## src/rtl/store_align_buf.sv

```systemverilog
// Store alignment buffer: queues LSU stores and issues them as byte-lane RAM beats,
// splitting stores that straddle a RAM word boundary into two consecutive beats.
module store_align_buf #(
    parameter int unsigned DW    = 32,
    parameter int unsigned AW    = 32,
    parameter int unsigned DEPTH = 4
) (
    input  logic            clk,
    input  logic            rst,
    input  logic            req_valid,
    output logic            req_ready,
    input  logic [AW-1:0]   req_addr,
    input  logic [1:0]      req_size,
    input  logic [DW-1:0]   req_wdata,
    output logic            mem_valid,
    input  logic            mem_ready,
    output logic [AW-1:0]   mem_addr,
    output logic [DW/8-1:0] mem_we,
    output logic [DW-1:0]   mem_wdata,
    output logic            empty
);

    localparam int unsigned NB = DW / 8;
    localparam int unsigned OB = $clog2(NB);
    localparam int unsigned PW = $clog2(DEPTH);

    typedef enum logic [1:0] {StIdle, StBeat0, StBeat1} state_e;

    // Two-word-wide byte mask and data for one store, packed as {mask2, data2}.
    function automatic logic [2*NB+2*DW-1:0] align(input logic [AW-1:0] a,
                                                   input logic [1:0]    s,
                                                   input logic [DW-1:0] d);
        logic [1:0]      sz;
        logic [OB-1:0]   off;
        logic [2*NB-1:0] m;
        logic [2*DW-1:0] x;
        sz  = (DW == 32 && s == 2'd3) ? 2'd2 : s;
        off = a[OB-1:0];
        case (sz)
            2'd0:    m = (2*NB)'(1);
            2'd1:    m = (2*NB)'(3);
            2'd2:    m = (2*NB)'(15);
            default: m = (2*NB)'(255);
        endcase
        m = m << off;
        x = {{DW{1'b0}}, d} << (8 * off);
        // Drop data bits above the access size.
        for (int i = 0; i < 2 * NB; i++) begin
            if (!m[i]) x[8*i +: 8] = 8'h00;
        end
        return {m, x};
    endfunction

    logic [AW-1:0] fifo_addr [DEPTH];
    logic [1:0]    fifo_size [DEPTH];
    logic [DW-1:0] fifo_data [DEPTH];

    logic [PW-1:0] rd_ptr_q, wr_ptr_q, rd_nxt;
    logic [PW:0]   count_q;
    state_e        state_q, state_d;

    logic            valid_q;
    logic [AW-1:0]   addr_q;
    logic [NB-1:0]   we_q, hi_we_q;
    logic [DW-1:0]   wdata_q, hi_wdata_q;

    logic            push, hs, pop, load, load_hi;
    logic [AW-1:0]   src_addr;
    logic [1:0]      src_size;
    logic [DW-1:0]   src_data;
    logic [2*NB+2*DW-1:0] al;
    logic [2*NB-1:0] al_mask;
    logic [2*DW-1:0] al_data;

    assign req_ready = (count_q != (PW+1)'(DEPTH));
    assign push      = req_valid & req_ready;
    assign hs        = valid_q & mem_ready;
    // A beat with a pending high half does not retire the entry.
    assign pop       = hs & ~load_hi;
    assign rd_nxt    = rd_ptr_q + PW'(1);

    assign mem_valid = valid_q;
    assign mem_addr  = addr_q;
    assign mem_we    = we_q;
    assign mem_wdata = wdata_q;
    assign empty     = (count_q == '0) && (state_q == StIdle);

    // Request storage; entries need no reset since count gates their use.
    always_ff @(posedge clk) begin
        if (push) begin
            fifo_addr[wr_ptr_q] <= req_addr;
            fifo_size[wr_ptr_q] <= req_size;
            fifo_data[wr_ptr_q] <= req_wdata;
        end
    end

    // Pointers and occupancy.
    always_ff @(posedge clk or posedge rst) begin
        if (rst) begin
            rd_ptr_q <= '0;
            wr_ptr_q <= '0;
            count_q  <= '0;
        end else begin
            if (push) wr_ptr_q <= wr_ptr_q + PW'(1);
            if (pop)  rd_ptr_q <= rd_nxt;
            count_q <= count_q + (PW+1)'(push) - (PW+1)'(pop);
        end
    end

    // Next-state and choice of which store feeds the next beat0.
    always_comb begin
        state_d  = state_q;
        load     = 1'b0;
        load_hi  = 1'b0;
        src_addr = fifo_addr[rd_ptr_q];
        src_size = fifo_size[rd_ptr_q];
        src_data = fifo_data[rd_ptr_q];
        case (state_q)
            StIdle: begin
                if (count_q != '0) begin
                    load = 1'b1;
                end else if (push) begin
                    // Empty buffer: take the incoming store straight away.
                    load     = 1'b1;
                    src_addr = req_addr;
                    src_size = req_size;
                    src_data = req_wdata;
                end
            end
            StBeat0, StBeat1: begin
                if (hs) begin
                    if (state_q == StBeat0 && |hi_we_q) begin
                        load_hi = 1'b1;
                        state_d = StBeat1;
                    end else if (count_q > (PW+1)'(1)) begin
                        load     = 1'b1;
                        src_addr = fifo_addr[rd_nxt];
                        src_size = fifo_size[rd_nxt];
                        src_data = fifo_data[rd_nxt];
                    end else if (push) begin
                        // Entry being written now becomes the head after this pop.
                        load     = 1'b1;
                        src_addr = req_addr;
                        src_size = req_size;
                        src_data = req_wdata;
                    end else begin
                        state_d = StIdle;
                    end
                end
            end
            default: state_d = StIdle;
        endcase
        if (load) state_d = StBeat0;
    end

    assign al      = align(src_addr, src_size, src_data);
    assign al_mask = al[2*NB+2*DW-1 -: 2*NB];
    assign al_data = al[2*DW-1:0];

    // Registered beat outputs; the high half is parked until beat0 is accepted.
    always_ff @(posedge clk or posedge rst) begin
        if (rst) begin
            state_q    <= StIdle;
            valid_q    <= 1'b0;
            addr_q     <= '0;
            we_q       <= '0;
            wdata_q    <= '0;
            hi_we_q    <= '0;
            hi_wdata_q <= '0;
        end else begin
            state_q <= state_d;
            if (load) begin
                valid_q    <= 1'b1;
                addr_q     <= src_addr & ~AW'(NB - 1);
                we_q       <= al_mask[NB-1:0];
                wdata_q    <= al_data[DW-1:0];
                hi_we_q    <= al_mask[2*NB-1:NB];
                hi_wdata_q <= al_data[2*DW-1:DW];
            end else if (load_hi) begin
                addr_q  <= addr_q + AW'(NB);
                we_q    <= hi_we_q;
                wdata_q <= hi_wdata_q;
                hi_we_q <= '0;
            end else if (hs) begin
                valid_q <= 1'b0;
            end
        end
    end

endmodule

```

## config.mk

```make
export PLATFORM = ihp-sg13g2
export DESIGN_NAME = store_align_buf
export DESIGN_NICKNAME = d
export VERILOG_FILES = /design/src/rtl/store_align_buf.sv
export SDC_FILE = /design/constraint.sdc
export NUM_CORES = 1
export LEC_CHECK = 0
export BUFFER_PORTS_ARGS = -buffer_cell sg13g2_buf_1
export CORE_ASPECT_RATIO = 1.4
export CORE_MARGIN = 24
export CORE_UTILIZATION = 61
export DETAILED_ROUTE_END_ITERATION = 16
export HOLD_SLACK_MARGIN = 0.05
export MAX_ROUTING_LAYER = Metal4
export PLACE_DENSITY = 0.92
export SETUP_SLACK_MARGIN = 0.4
export SLEW_MARGIN = 40
export SYNTH_ARGS = -nofsm -noshare
export SYNTH_HDL_FRONTEND = slang
export SYNTH_SLANG_ARGS = --single-unit
```

## constraint.sdc

```tcl
create_clock -name clk -period 3.3 [get_ports clk]
set_input_delay 0.495 -clock clk [delete_from_list [all_inputs] [get_ports clk]]
set_output_delay 0.495 -clock clk [all_outputs]
set_load 0.02 [all_outputs]
```

Word level (Yosys, flattened, before mapping)
Memories as Yosys holds them, arrays and structs flattened.
Cells that the tools add are included.
{"block": "totals", "inputBits": 70, "register_bits": 114, "output_inout_bits": 71, "ramBits": 264, "elab_cells": 103, "memories": 3}
{"name": "fifo_addr", "depth": 4, "width": 32, "read_ports": 2, "rd_ports_with_merged_regs": 0, "write_ports": 1, "line_no": "54", "text": "logic [AW-1:0] fifo_addr [DEPTH];"}
{"name": "fifo_data", "depth": 4, "width": 32, "read_ports": 2, "rd_ports_with_merged_regs": 0, "write_ports": 1, "line_no": "56", "text": "logic [DW-1:0] fifo_data [DEPTH];"}
{"name": "fifo_size", "depth": 4, "width": 2, "read_ports": 2, "rd_ports_with_merged_regs": 0, "write_ports": 1, "line_no": "55", "text": "logic [1:0] fifo_size [DEPTH];"}
{"block": "op_classes", "n_bitwise": 4, "n_addsub": 5, "n_shift": 2, "order_cmp": 1, "reduce_logical": 12, "n_mux": 55, "n_eq_ne": 11}
{"operator": "two-way mux 32 bit", "n": 14}
{"operator": "case mux 32 bit (2 select lines)", "n": 2}
{"operator": "two-way mux 8 bit", "n": 8}
{"operator": "left shift 32 x 5 -> 64 bit", "n": 1}
{"operator": "adder 32 x 3 -> 32 bit, second input constant", "n": 1}
{"operator": "case mux 8 bit (3 select lines)", "n": 1}
{"operator": "two-way mux 2 bit", "n": 11}
{"operator": "two-way mux 4 bit", "n": 4}
{"operator": "two-way mux 1 bit", "n": 12}
{"operator": "!= test 4 bit, second input constant", "n": 2}
{"operator": "case mux 2 bit (2 select lines)", "n": 2}
{"operator": "left shift 8 x 2 -> 8 bit", "n": 1}
{"operator": "== test 2 bit, second input constant", "n": 3}
{"operator": "!= test 3 bit, second input constant", "n": 2}
{"operator": "adder 2 x 1 -> 2 bit, second input constant", "n": 2}
{"operator": "== test 2 x 1 -> 1 bit, second input constant", "n": 2}
{"operator": "zero test 2 bit", "n": 2}
{"operator": "!= test 2 bit, second input constant", "n": 2}
{"operator": "AND reduction 4 bit", "n": 1}
{"operator": "nonzero test 2 bit", "n": 2}
{"operator": "OR reduction 4 bit", "n": 1}
{"operator": "adder 3 x 1 -> 3 bit", "n": 1}
{"operator": "bitwise AND 1 bit", "n": 3}
{"operator": "> comparator 3 x 1 -> 1 bit, second input constant", "n": 1}
{"operator": "8 further kinds", "n": 9}

Depth between registers and ports, before layout
Gate-level depths: netlist of run 1.
{"block": "depth", "word_depth": 14, "ltp_mapped": 14, "mapped_depth_nobuf": 8}

Worst setup path before layout of run 1
OpenSTA, ideal clock, no wires.
{"block": "synth_timing", "path_kind": "input to register", "from": "input mem_ready", "to": "register wdata_q[31], in the netlist mem_wdata[31]", "cell_stages": 11, "setup_slack_ps": 1347, "t_arrival_ps": 1826, "cell_sequence": "and2_1 -> buf_4 -> and4_1 -> o21ai_1 -> buf_8 -> a221oi_1 -> buf_8 -> buf_4 -> mux2_1 -> mux2_1 -> o21ai_1"}
{"block": "synth_between", "elab_chain_len": 10}
{"item": "start: declaration", "line_no": "16", "text": "input logic mem_ready,"}
{"item": "bitwise AND 1 bit *", "line_no": "77", "text": "assign hs = valid_q & mem_ready;"}
{"item": "two-way mux 2 bit", "line_no": "131", "text": "if (hs) begin"}
{"item": "case mux 2 bit (2 select lines)", "line_no": "118", "text": "case (state_q)"}
{"item": "== test 2 bit", "line_no": "37", "text": "sz = (DW == 32 && s == 2'd3) ? 2'd2 : s;"}
{"item": "two-way mux 2 bit", "line_no": "37"}
{"item": "== test 2 bit (tied with other cells)", "line_no": "39", "text": "case (sz)"}
{"item": "case mux 8 bit (3 select lines)", "line_no": "39"}
{"item": "left shift 8 x 2 -> 8 bit", "line_no": "45", "text": "m = m << off;"}
{"item": "two-way mux 8 bit", "line_no": "49", "text": "if (!m[i]) x[8*i +: 8] = 8'h00;"}
{"item": "two-way mux 32 bit", "line_no": "172", "text": "if (load) begin"}
{"item": "end signal: assignment", "line_no": "176", "text": "wdata_q <= al_data[DW-1:0];"}
{"item": "end signal: assignment", "line_no": "182", "text": "wdata_q <= hi_wdata_q;"}
{"item": "end: declaration", "line_no": "65", "text": "logic [DW-1:0] wdata_q, hi_wdata_q;"}
Every way passes the cells marked *; elsewhere a longest branch is shown, timed or not.
A chain may end at the register's enable or synchronous reset.

Worst setup path in the final report of run 1
{"block": "layout_timing", "from": "register rd_ptr_q[0]", "to": "register hi_wdata_q[2]"}
{"block": "layout_between", "elab_chain_len": 12}
{"item": "start: declaration", "line_no": "58", "text": "logic [PW-1:0] rd_ptr_q, wr_ptr_q, rd_nxt;"}
{"item": "start signal: assignment", "line_no": "105", "text": "if (pop) rd_ptr_q <= rd_nxt;"}
{"item": "adder 2 x 1 -> 2 bit or memory (4 x 2 bit) (tied branches)"}
{"item": "memory (4 x 2 bit) or two-way mux 2 bit (tied branches)"}
{"item": "two-way mux 2 bit", "line_no": "135", "text": "end else if (count_q > (PW+1)'(1)) begin"}
{"item": "two-way mux 2 bit", "line_no": "132", "text": "if (state_q == StBeat0 && |hi_we_q) begin"}
{"item": "two-way mux 2 bit", "line_no": "131"}
{"item": "case mux 2 bit (2 select lines)", "line_no": "118"}
{"item": "== test 2 bit", "line_no": "37"}
{"item": "two-way mux 2 bit", "line_no": "37"}
{"item": "== test 2 bit (tied with other cells)", "line_no": "39"}
{"item": "case mux 8 bit (3 select lines)", "line_no": "39"}
{"item": "left shift 8 x 2 -> 8 bit", "line_no": "45"}
{"item": "two-way mux 8 bit *", "line_no": "49"}
{"item": "end signal: assignment", "line_no": "178", "text": "hi_wdata_q <= al_data[2*DW-1:DW];"}
{"item": "end: declaration", "line_no": "65"}
Marked as above.

==> results by group, run 1 <==
Power and ir drop
  – Leakage: 1.470 µW
  – Peak supply drop: 6.235 mV
  – Pwr Density: around 580 nW/µm²

Finish
  – Synth-to-Final Area Change: 12.81%
  – Share of layout cells above drive strength 1: 3.568%
  – Filler instances: approximately 2,300
  – Antenna diodes: 0
  – Net count reported at finish: between 2,000 and 2,500

CTS
  – H-tree levels: 3
  – CTS Buf Count: 55
  – Post-CTS Resized: 0
  – Hold_buf cts: 0
  – Setup bufs post-CTS: 0
  – Clock buffer depth: 3
  – CTS tree: built
  – CTS root buffer: buf_16
  – Clock sinks: approximately 370
  – Clock slew at reported path FFs: around 0.02 ns
  – Clock insertion delay at the later pin of the skew report: around 0.27 ns

Logic synthesis
  – Ys Warns: 1
  – Xor/xnor share of the synthesized area: under 10%
  – Part of the Yosys area used for sequential elements: between 40 and 50%
  – Compound-Gate Fraction of Synth Area: under 10%
  – Ys flop type: dfrbpq_1
  – Mapped cell area: between 30,000 and 40,000 µm²
  – Post-synthesis simple-gate area fraction: under 10%
  – Mapped Cells: between 1,500 and 2,000
  – Multiplexer share of the synthesized area: 27.49%
  – Register bit count reported by yosys: between 300 and 400
  – Main combinational cell family by area after synthesis: multiplexers
  – Syn Area/Cell: between 20 and 25 µm²
  – Distinct cells, synth: 41

Status
  – Outcome: complete, no violations

Timing
  – Final min period: 2.603 ns
  – Count of final hold-check violations: 0
  – RSZ-0062 raised after global routing: no
  – Period utilization: between 70% and 80%
  – Slew Limit Fails: 0
  – Max-slew headroom: 76.32%
  – Max-fanout violation count: 0
  – Clk_skew: around 0.0062 ns
  – Setup TNS: 0 ns
  – Setup WS post-layout: roughly 0.7 ns
  – Setup Viol. Count Final: 0
  – Max Freq: approximately 380 MHz
  – Worst Tran Pin Value: 0.5938 ns

Routing
  – Vias: between 15,000 and 20,000
  – Starting DRT DRC Count: roughly 1,300
  – WL/cell: 37.62 µm
  – Total Wirelength: about 80,000 µm
  – Metal4 Wirelength: ~7500 µm
  – WL Metal2: just over 40,000 µm
  – Post-DR vias/cell: ~7.4
  – Post-DRT Antenna Nets: 0
  – DRC violations left: 0
  – Metal3 routed WL: 30,040 µm
  – TritonRoute pass-1 iters: 5

Worst setup path
  – CP required: around 3.4 ns
  – CP Class: flop to flop
  – Critical path fanouts, max: 8
  – CP startpoint kind: flop
  – Worst Setup End Kind: flop
  – WP data arrival: 2.74 ns

Floorplanning
  – Tap cells: 0
  – I/O pins: about 140
  – Die X: 255.2 µm
  – Core footprint: just under 60,000 µm²
  – Die Ht: around 340 µm
  – Die area: roughly 86,000 µm²
  – Num rows: 76
  – Initial core utilization: 61.72%

GRT
  – Grt ovf: 0
  – Number of global-route vias before repair: approximately 15,000
  – All-Layer GR Usage: 16.47%
  – Largest net degree at the start of global routing: 9
  – Wire length of the first global-routing pass: 119,700 µm
  – Initial antenna violation count: 0

Worst hold path
  – HP Class: flop to flop

Placed design
  – GP Congestion: 0.6640
  – IO Port Bufs: about 140
  – Post-place setup slack: 0.5183 ns
  – Hpwl dp: about 59,000 µm

Job
  – Max Cap Viol: 0
-- worst max-delay path, cell delays in order, from the launching register on --
cell and delay [ns]:
dfrbpq_1 0.37, buf_1 0.38, buf_1 0.31, buf_1 0.31, mux4_1 0.32, and2_1 0.09
a221oi_1 0.28, mux2_1 0.18, inv_1 0.06, a22oi_1 0.10, o21ai_1 0.08
-- logic make-up after synthesis --
| family | Yosys count |
|---|---|
| buffers and inverters | 310 |
| muxes | 426 |
| other | 2 |
| xor gates and xnor gates | 29 |
| AOI/OAI and AO/OA | 287 |
| DFF | 367 |
| and+or+nand+nor | 256 |
-- layer usage --
layer	share of wire (%)	track usage, %	vias to the layer above
Metal5	0	-	-
Metal4	9.5	1.799	0
Metal3	38	15.47	945
Metal2	53	32.42	7396
Metal1	-	-	7124
-- flip-flops by register name, summed over array words and instances (netlist names) --
signal and count:
fifo_addr 128, fifo_data 128, mem_wdata 32, mem_addr 30, hi_wdata_q 24, fifo_size 8, mem_we 4, count_q 3
hi_we_q 3, rd_ptr_q 2, state_q 2, wr_ptr_q 2, mem_valid 1
-- metrics by stage --
stage / util (%) / hold WS (ns) / area (µm²) / total power [µW] / std cells
finish: 69.62 / 0.2906 / 41380 / 24090 / 2102
global route: 69.62 / 0.3072 / 41380 / 25060 / 2102
CTS: 69.62 / 0.2871 / 41380 / 23920 / 2102
detailed placement: 65.26 / 0.2792 / 38790 / 19860 / 2044
global placement: 65.26 / 0.2748 / 38790 / 19370 / 2044
floorplan: - / 0.2623 / 38600 / 17680 / 1941
-- synth_stat cells, types with 2 or more instances --
| cell | count | area, µm² |
|---|---|---|
| or3_1 | 3 | 38.10 |
| buf_8 | 12 | 283.0 |
| and2_1 | 48 | 435.5 |
| mux2_1 | 308 | 5588 |
| nand3b_1 | 5 | 63.50 |
| a21o_1 | 9 | 114.3 |
| a221oi_1 | 79 | 1147 |
| dfrbpq_1 | 367 | 17980 |
| mux4_1 | 118 | 4496 |
| o21ai_1 | 97 | 880.0 |
| nor3_2 | 2 | 32.66 |
| buf_2 | 62 | 562.5 |
| a21oi_2 | 3 | 43.55 |
| nor2_1 | 27 | 196.0 |
| nand4_1 | 11 | 119.8 |
| buf_4 | 25 | 362.9 |
| nand2_2 | 2 | 21.77 |
| nor4_1 | 2 | 21.77 |
| nand3_1 | 19 | 172.4 |
| xor2_1 | 9 | 130.6 |
| a22oi_1 | 55 | 596.7 |
| nor2_2 | 2 | 21.77 |
| or4_1 | 2 | 29.03 |
| and3_1 | 20 | 254.0 |
| nand2b_1 | 4 | 36.29 |
| inv_1 | 79 | 430.0 |
| a21oi_1 | 44 | 399.2 |
| and4_1 | 4 | 58.06 |
| xnor2_1 | 20 | 290.3 |
| buf_16 | 2 | 90.72 |
| nor2b_1 | 4 | 36.29 |
| buf_1 | 128 | 929.0 |
| nand2_1 | 77 | 558.8 |
| nor3_1 | 7 | 63.50 |
| or2_1 | 15 | 136.1 |
-- where the power goes --
part | internal (µW) | switching [µW]
registers | 9120 | 1190
logic | 4910 | 5030
clock network | 2510 | 1320
-- area by class of cell --
class,instances,area [µm²],share of cell area (%)
Tie cell,266,1931,4.666
Inverter,81,448.2,1.083
Multi-Input combinational cell,998,16010,38.69
Sequential cell,367,17980,43.45
Timing Repair Buffer,332,2419,5.845
Clock inverter,1,5.443,0.01316
Clock buffer,57,2586,6.249
-- final timing paths --
check / startpoint / to / slack [ns] / cells past startpoint
worst max-delay path: rd_ptr_q[0]$_DFFE_PP0P_ / hi_wdata_q[2]$_DFFE_PP0P_ / 0.70 / 10
worst max register to register: rd_ptr_q[0]$_DFFE_PP0P_ / hi_wdata_q[2]$_DFFE_PP0P_ / 0.70 / 10
worst min register to register: hi_wdata_q[15]$_DFFE_PP0P_ / hi_wdata_q[15]$_DFFE_PP0P_ / 0.29 / 2
worst min-delay path: hi_wdata_q[15]$_DFFE_PP0P_ / hi_wdata_q[15]$_DFFE_PP0P_ / 0.29 / 2
min in group asynchronous: rst / mem_addr[30]$_DFFE_PP0P_ / 0.60 / 2
max in group asynchronous: rst / mem_wdata[21]$_DFFE_PP0P_ / 1.94 / 5
-- placed cells by master (no fill, tap or decap), drive strengths merged, types with 3 or more instances in the layout --
| cell | n |
|---|---|
| nand3b | 5 |
| mux2 | 308 |
| xor2 | 9 |
| a21o | 9 |
| a22oi | 55 |
| nor3 | 9 |
| nor2b | 5 |
| o21ai | 97 |
| nand2b | 5 |
| tiehi | 264 |
| nand3 | 19 |
| or2 | 15 |
| inv | 82 |
| nand4 | 11 |
| nor2 | 29 |
| a221oi | 79 |
| and3 | 20 |
| or3 | 3 |
| dfrbpq | 367 |
| and4 | 4 |
| nand2 | 79 |
| and2 | 48 |
| mux4 | 118 |
| a21oi | 47 |
| xnor2 | 20 |
| buf | 389 |
No activity file was read; power rests on OpenSTA's default activity.
==> run 2: changes to the inputs <==
--- a/config.mk
+++ b/config.mk
@@ -8,11 +8,11 @@
 export BUFFER_PORTS_ARGS = -buffer_cell sg13g2_buf_1
 export CORE_ASPECT_RATIO = 1.4
 export CORE_MARGIN = 24
-export CORE_UTILIZATION = 61
+export CORE_UTILIZATION = 55
 export DETAILED_ROUTE_END_ITERATION = 16
 export HOLD_SLACK_MARGIN = 0.05
 export MAX_ROUTING_LAYER = Metal4
-export PLACE_DENSITY = 0.92
+export PLACE_DENSITY = 0.88
 export SETUP_SLACK_MARGIN = 0.4
 export SLEW_MARGIN = 40
 export SYNTH_ARGS = -nofsm -noshare
==> constraint.sdc (replaced) <==
create_clock -name clk -period 2.1 [get_ports clk]
set_input_delay 0.315 -clock clk [delete_from_list [all_inputs] [get_ports clk]]
set_output_delay 0.315 -clock clk [all_outputs]
set_load 0.02 [all_outputs]
==> run 2 against run 1 <==
  * Critical path type unchanged
  * Clock-buffer cell count unchanged
  * Register-to-register slack worse by 0.68 ns
  * Final cell count rose by 7.4%
  * Sequential share of layout area is 2.6 points lower
  * Critical path depth increased by 2
  * Via count up 7.9%
  * Critical endpoint is now mem_wdata[29]$_DFFE_PP0P_
  * Die area increased by 9.1%
  * Worst hold slack barely moved
  * Maximum frequency up 25%
==> results by group, run 2 (synthesis gave the netlist of run 1 again) <==
Status
  – Outcome: complete, no violations (unchanged)

Routing
  – Total Wirelength: 88,380 µm (was 79,070 µm)
  – WL/cell: 39.14 µm (was 37.62 µm)
  – DRC violations left: 0 (unchanged)
  – Starting DRT DRC Count: 1,504 (was 1,327)
  – Vias: 16,690 (was 15,470)
  – Post-DR vias/cell: 7.390 (was 7.357)
  – Post-DRT Antenna Nets: 0 (unchanged)
  – TritonRoute pass-1 iters: 6 (was 5)

Timing
  – Period utilization: 99.01% (was 78.88%)
  – Final min period: 2.079 ns (was 2.603 ns)
  – RSZ-0062 raised after global routing: yes (was no)
  – Setup Viol. Count Final: 0 (unchanged)
  – Worst Tran Pin Value: 0.4107 ns (was 0.5938 ns)
  – Slew Limit Fails: 0 (unchanged)
  – Max-slew headroom: 83.62% (was 76.32%)
  – Setup WS post-layout: 0.02071 ns (was 0.6971 ns)
  – Max Freq: 480.9 MHz (was 384.2 MHz)
  – Clk_skew: 0.009175 ns (was 0.006202 ns)
  – Max-fanout violation count: 0 (unchanged)
  – Count of final hold-check violations: 0 (unchanged)

GRT
  – All-Layer GR Usage: 14.99% (was 16.47%)
  – Grt ovf: 0 (unchanged)
  – Largest net degree at the start of global routing: 9 (unchanged)
  – Wire length of the first global-routing pass: 119,500 µm (was 119,700 µm)
  – Initial antenna violation count: 0 (unchanged)
  – GRT Metal3 Usage: 14.88% (was 15.47%)
  – Grt Metal4 use: 1.224% (was 1.799%)
  – GR peak layer: Metal2 (unchanged)
  – Metal2 GRT Util: 28.90% (was 32.42%)
  – Number of global-route vias before repair: 15,500 (was 15,360)

CTS
  – CTS tree: built (unchanged)
  – Clock sinks: 367 (unchanged)
  – Clock buffer depth: 3 (unchanged)
  – CTS root buffer: buf_16 (unchanged)
  – H-tree levels: 3 (unchanged)
  – Clock slew at reported path FFs: 0.03 ns (was 0.02 ns)
  – CTS Buf Count: 55 (unchanged)
  – Hold_buf cts: 0 (unchanged)
  – Clock insertion delay at the later pin of the skew report: 0.29 ns (was 0.27 ns)

Worst setup path
  – Crit path buf inv count: 5 (was 4)
  – Reg2reg path depth: 12 (was 10)
  – CP startpoint kind: flop (unchanged)
  – Worst Setup End Kind: flop (unchanged)
  – WP data arrival: 2.20 ns (was 2.74 ns)
  – CP Class: flop to flop (unchanged)
  – Slowest stage cell, crit path: dfrbpq_1 (was buf_1)
  – Slowest stage delay, CP: 0.24 ns (was 0.38 ns)
  – Levels on crit path: 12 (was 10)
  – Crit-path cells: or2_1 > a21oi_2 > o21ai_1 > buf_4 > a221oi_1 > buf_4 > buf_8 > buf_16 > buf_16 > mux2_1 > mux2_1 > o21ai_1 (was buf_1 > buf_1 > buf_1 > mux4_1 > and2_1 > a221oi_1 > mux2_1 > inv_1 > a22oi_1 > o21ai_1)
  – Critical path fanouts, max: 8 (unchanged)
  – Crit path max-delay family: compound AO/OA/AOI/OAI gates (was buffers and inverters)
  – CP required: 2.22 ns (was 3.44 ns)

Floorplanning
  – Initial core utilization: 55.66% (was 61.72%)
  – Die area: 94,140 µm² (was 86,310 µm²)
  – Num rows: 80 (was 76)
  – Core footprint: 65,900 µm² (was 59,430 µm²)
  – I/O pins: 141 (unchanged)
  – Die Ht: 353.6 µm (was 338.1 µm)
  – Die X: 266.3 µm (was 255.2 µm)
  – Tap cells: 0 (unchanged)

Worst hold path
  – Worst hold path cell count: 2 (unchanged)
  – HP Class: input pin to flop (was flop to flop)

Finish
  – Share of layout cells above drive strength 1: 12.22% (was 3.568%)
  – Synth-to-Final Area Change: 20.05% (was 12.81%)
  – Antenna diodes: 0 (unchanged)
  – Layout Cells excl Fill: 2,258 (was 2,102)
  – Net count reported at finish: 2,327 (was 2,171)
  – Most common cell after layout, fill and taps aside: dfrbpq_1 (unchanged)
  – Most frequent cells in the layout: dfrbpq_1, buf_1, mux2_1, tiehi, mux4_1 (unchanged)

Placed design
  – Post-place setup slack: -0.08676 ns (was 0.5183 ns)
  – GP Congestion: 0.6380 (was 0.6640)
  – Hpwl dp: 59,530 µm (was 58,500 µm)
  – Placed Cells: 2,120 (was 2,044)
  – IO Port Bufs: 138 (unchanged)

Job
  – Max Cap Viol: 0 (unchanged)
-- run 2: cell count changes in the layout (fill, tap and decap cells not counted), moves of 9 or more --
cell	delta
buf_2	+80
buf_16	+12
a21oi_1	-9
a21oi_2	+9
buf_8	+34
buf_4	+27
-- run 2: final cells by class --
class | instances | area [µm²]
fillers | 2645 | 21870
flip-flops and latches | 367 | 17990
multi-input cells | 998 | 16150
repair buffers | 488 | 4904
clock buffers | 57 | 2586
tie cells | 266 | 1931
inverters | 81 | 462.7
clock inverters | 1 | 5.443
-- run 2: final timing paths --
path	start	end	slack, ns
min reg2reg	hi_wdata_q[5]$_DFFE_PP0P_	hi_wdata_q[5]$_DFFE_PP0P_	0.29
max reg2reg	count_q[2]$_DFF_PP0_	mem_wdata[29]$_DFFE_PP0P_	0.02
max in group asynchronous	rst	wr_ptr_q[0]$_DFFE_PP0P_	1.19
min in group asynchronous	rst	mem_wdata[20]$_DFFE_PP0P_	0.34
max	count_q[2]$_DFF_PP0_	mem_wdata[29]$_DFFE_PP0P_	0.02
min	req_addr[12]	fifo_addr[0][12]$_DFFE_PP_	0.29
-- run 2: metal layers --
metal / part of all wire [%] / routed length (µm)
Metal5: 0 / 0
Metal4: 11 / 9364
Metal3: 38 / 33630
Metal2: 51 / 45390
-- run 2: timing repair --
action | in CTS | in global routing
pin swaps | 37 | 50
setup buffers | 39 | 41
endpoints found under the setup margin | 92 | 226
gates resized for setup | 74 | 103
-- run 2: worst register-to-register path, stage by stage, from the launching register on --
cell and delay [ns]:
dfrbpq_1 0.24, or2_1 0.16, a21oi_2 0.15, o21ai_1 0.12, buf_4 0.13, a221oi_1 0.20
buf_4 0.20, buf_8 0.10, buf_16 0.07, buf_16 0.07, mux2_1 0.19, mux2_1 0.14
o21ai_1 0.15
-- run 2: metrics by stage --
stage	area [µm²]	setup TNS, ns	util, %	hold slack, ns
after floorplan	38620	0	-	0.2623
after detailed placement	39730	-1.144	60.29	0.2786
after CTS	42940	0	65.16	0.2359
final	44030	0	66.82	0.2903
after global routing	44030	-0.01646	66.82	0.2424
after global placement	39730	-0.01095	60.29	0.2748
Power of run 2 is left out: the tool's default activity adds up to more than one toggle a clock period on the data nets, which glitch-free logic cannot reach.
==> run 3: changes to the inputs <==
--- a/config.mk
+++ b/config.mk
@@ -5,11 +5,11 @@
 export SDC_FILE = /design/constraint.sdc
 export NUM_CORES = 1
 export LEC_CHECK = 0
-export BUFFER_PORTS_ARGS = -buffer_cell sg13g2_buf_1
 export CORE_ASPECT_RATIO = 1.4
 export CORE_MARGIN = 24
-export CORE_UTILIZATION = 55
+export CORE_UTILIZATION = 57
 export DETAILED_ROUTE_END_ITERATION = 16
+export DONT_BUFFER_PORTS = 1
 export HOLD_SLACK_MARGIN = 0.05
 export MAX_ROUTING_LAYER = Metal4
 export PLACE_DENSITY = 0.88
==> constraint.sdc (replaced) <==
create_clock -name clk -period 2.1 [get_ports clk]
set_input_delay 0.315 -clock clk [delete_from_list [all_inputs] [get_ports clk]]
set_output_delay 0.315 -clock clk [all_outputs]
set_load 0.005 [all_outputs]
==> run 3 against run 2 <==
  * Clock-buffer cell count is the same
  * First-iteration DRC count shrank 6.6%
  * Non-clock buffer count is 153 lower
  * Wire length is 6.6% lower
  * Sequential cell count unchanged
  * Maximum frequency grew 4.3%
  * Highest routed layer unchanged
  * Register-to-register slack improved by 0.09 ns
  * Worst setup slack improved by 0.086 ns
  * Clock skew shrank 0.0033 ns
  * Core utilization up 0.94 points
  * Via count down 7.1%
  * Worst hold slack worse by 0.16 ns
==> results by group, run 3 (synthesis gave the netlist of run 1 again) <==
Timing
  – RSZ-0062 raised after global routing: yes (unchanged)
  – Max-fanout violation count: 0 (unchanged)
  – Setup Viol. Count Final: 0 (unchanged)
  – Max-slew headroom: 82.62% (was 83.62%)
  – Setup WS post-layout: 0.1069 ns (was 0.02071 ns)
  – Slew Limit Fails: 0 (unchanged)
  – Count of final hold-check violations: 0 (unchanged)
  – Max Freq: 501.7 MHz (was 480.9 MHz)
  – Clk_skew: 0.005860 ns (was 0.009175 ns)
  – Worst Tran Pin Value: 0.4357 ns (was 0.4107 ns)
  – Period utilization: 94.91% (was 99.01%)
  – Final min period: 1.993 ns (was 2.079 ns)

Floorplanning
  – Tap cells: 0 (unchanged)
  – Num rows: 78 (was 80)
  – Die Ht: 348.2 µm (was 353.6 µm)
  – Die area: 91,350 µm² (was 94,140 µm²)
  – I/O pins: 141 (unchanged)
  – Core footprint: 63,120 µm² (was 65,900 µm²)
  – Initial core utilization: 58.11% (was 55.66%)
  – Die X: 262.4 µm (was 266.3 µm)

Status
  – Outcome: complete, no violations (unchanged)

Placed design
  – Placed Cells: 1,960 (was 2,120)
  – IO Port Bufs: 0 (was 138)
  – DP Area: 38,420 µm² (was 39,730 µm²)
  – Hpwl dp: 59,580 µm (was 59,530 µm)
  – GP Congestion: 0.6799 (was 0.6380)
  – Post-place setup slack: -0.02828 ns (was -0.08676 ns)

GRT
  – Largest net degree at the start of global routing: 9 (unchanged)
  – Initial antenna violation count: 0 (unchanged)
  – Grt ovf: 0 (unchanged)
  – All-Layer GR Usage: 15.34% (was 14.99%)
  – Wire length of the first global-routing pass: 117,900 µm (was 119,500 µm)
  – Number of global-route vias before repair: 14,970 (was 15,500)

CTS
  – H-tree levels: 3 (unchanged)
  – Clock sinks: 367 (unchanged)
  – Clock slew at reported path FFs: 0.03 ns (about the same)
  – CTS Buf Count: 55 (unchanged)
  – Clock insertion delay at the later pin of the skew report: 0.27 ns (was 0.29 ns)
  – CTS root buffer: buf_16 (unchanged)
  – CTS tree: built (unchanged)
  – Clock buffer depth: 3 (unchanged)

Finish
  – Layout Cells excl Fill: 2,105 (was 2,258)
  – Most common cell after layout, fill and taps aside: dfrbpq_1 (unchanged)
  – Design area: 42,770 µm² (was 44,030 µm²)
  – Synth-to-Final Area Change: 16.60% (was 20.05%)
  – Final core occ: 67.76% (was 66.82%)
  – Share of layout cells above drive strength 1: 13.49% (was 12.22%)
  – Net count reported at finish: 2,174 (was 2,327)
  – Most frequent cells in the layout: dfrbpq_1, mux2_1, tiehi, buf_1, mux4_1 (was dfrbpq_1, buf_1, mux2_1, tiehi, mux4_1)
  – Antenna diodes: 0 (unchanged)

Routing
  – DRC violations left: 0 (unchanged)
  – Starting DRT DRC Count: 1,404 (was 1,504)
  – TritonRoute pass-1 iters: 5 (was 6)
  – Metal4 Wirelength: 9206 µm (was 9364 µm)
  – Vias: 15,500 (was 16,690)
  – Post-DR vias/cell: 7.363 (was 7.390)
  – WL Metal2: 42,060 µm (was 45,390 µm)
  – WL/cell: 39.21 µm (was 39.14 µm)
  – Total Wirelength: 82,530 µm (was 88,380 µm)
  – Metal3 routed WL: 31,260 µm (was 33,630 µm)
  – Post-DRT Antenna Nets: 0 (unchanged)

Worst setup path
  – CP required: 2.21 ns (was 2.22 ns)
  – WP data arrival: 2.10 ns (was 2.20 ns)
  – Slowest stage cell, crit path: nor3_2 (was dfrbpq_1)
  – Worst Setup End Kind: flop (unchanged)
  – CP startpoint kind: flop (unchanged)
  – Reg2reg path depth: 13 (was 12)
  – CP Class: flop to flop (unchanged)
  – Critical path fanouts, max: 8 (unchanged)
  – Crit path max-delay family: simple AND/OR/NAND/NOR gates (was compound AO/OA/AOI/OAI gates)
  – Crit-path cells: nor3_2 > nand4_1 > buf_2 > buf_8 > buf_16 > a221oi_1 > a221oi_1 > buf_2 > inv_2 > nand3_1 > or2_1 > buf_4 > o21ai_1 (was or2_1 > a21oi_2 > o21ai_1 > buf_4 > a221oi_1 > buf_4 > buf_8 > buf_16 > buf_16 > mux2_1 > mux2_1 > o21ai_1)
  – Slowest stage delay, CP: 0.19 ns (was 0.24 ns)
  – Levels on crit path: 13 (was 12)
  – Crit path buf inv count: 6 (was 5)

Worst hold path
  – Worst hold path cell count: 1 (was 2)
  – HP Class: input pin to flop (unchanged)

Job
  – Max Cap Viol: 0 (unchanged)
==> run 3: cell type report <==
cell class,count,area (µm²)
repair buffers,335,3607
tie cells,266,1931
clock inverters,1,5.443
flip-flops and latches,367,18000
inverters,81,464.5
multi-input cells,998,16180
fillers,2482,20350
clock buffers,57,2586
==> run 3: what timing repair did <==
action,CTS,global route
gates resized for setup,122,94
setup buffers,58,29
endpoints found under the setup margin,134,224
hold endpoints to repair,0,0
pin swaps,52,78
hold buffers,0,0
==> run 3: through the flow <==
| step | hold slack (ns) | TNS [ns] |
|---|---|---|
| final | 0.1267 | 0 |
| after floorplan | 0.2623 | 0 |
| after detailed placement | 0.2775 | -0.1237 |
| after global routing | 0.1033 | 0 |
| after global placement | 0.2830 | 0 |
| after CTS | 0.1039 | 0 |
==> run 3: final timing paths <==
path / start / endpoint / slack, ns
hold / removal: req_valid / count_q[2]$_DFF_PP0_ / 0.13
hold reg to reg: hi_wdata_q[20]$_DFFE_PP0P_ / hi_wdata_q[20]$_DFFE_PP0P_ / 0.29
min in group asynchronous: rst / mem_wdata[12]$_DFFE_PP0P_ / 0.39
max in group asynchronous: rst / mem_addr[7]$_DFFE_PP0P_ / 1.28
setup reg to reg: hi_we_q[0]$_DFFE_PP0P_ / hi_wdata_q[19]$_DFFE_PP0P_ / 0.11
setup / recovery: hi_we_q[0]$_DFFE_PP0P_ / hi_wdata_q[19]$_DFFE_PP0P_ / 0.11
==> run 3: worst reg2reg max path: cells and delay by family, from the launching register on <==
family          cells  stage delay, ns
simple gates        4            0.61
buf+inv             6            0.55
compound gates      3            0.47
flops               1            0.18
==> run 3: layer usage <==
metal / GRT usage (%) / vias up / share of wire, %
Metal4: 2.515 / 0 / 11
Metal2: 28.82 / 7366 / 51
Metal1: - / 7147 / -
Metal5: - / - / 0
Metal3: 14.83 / 987 / 38
Power of run 3 is left out for the same reason.
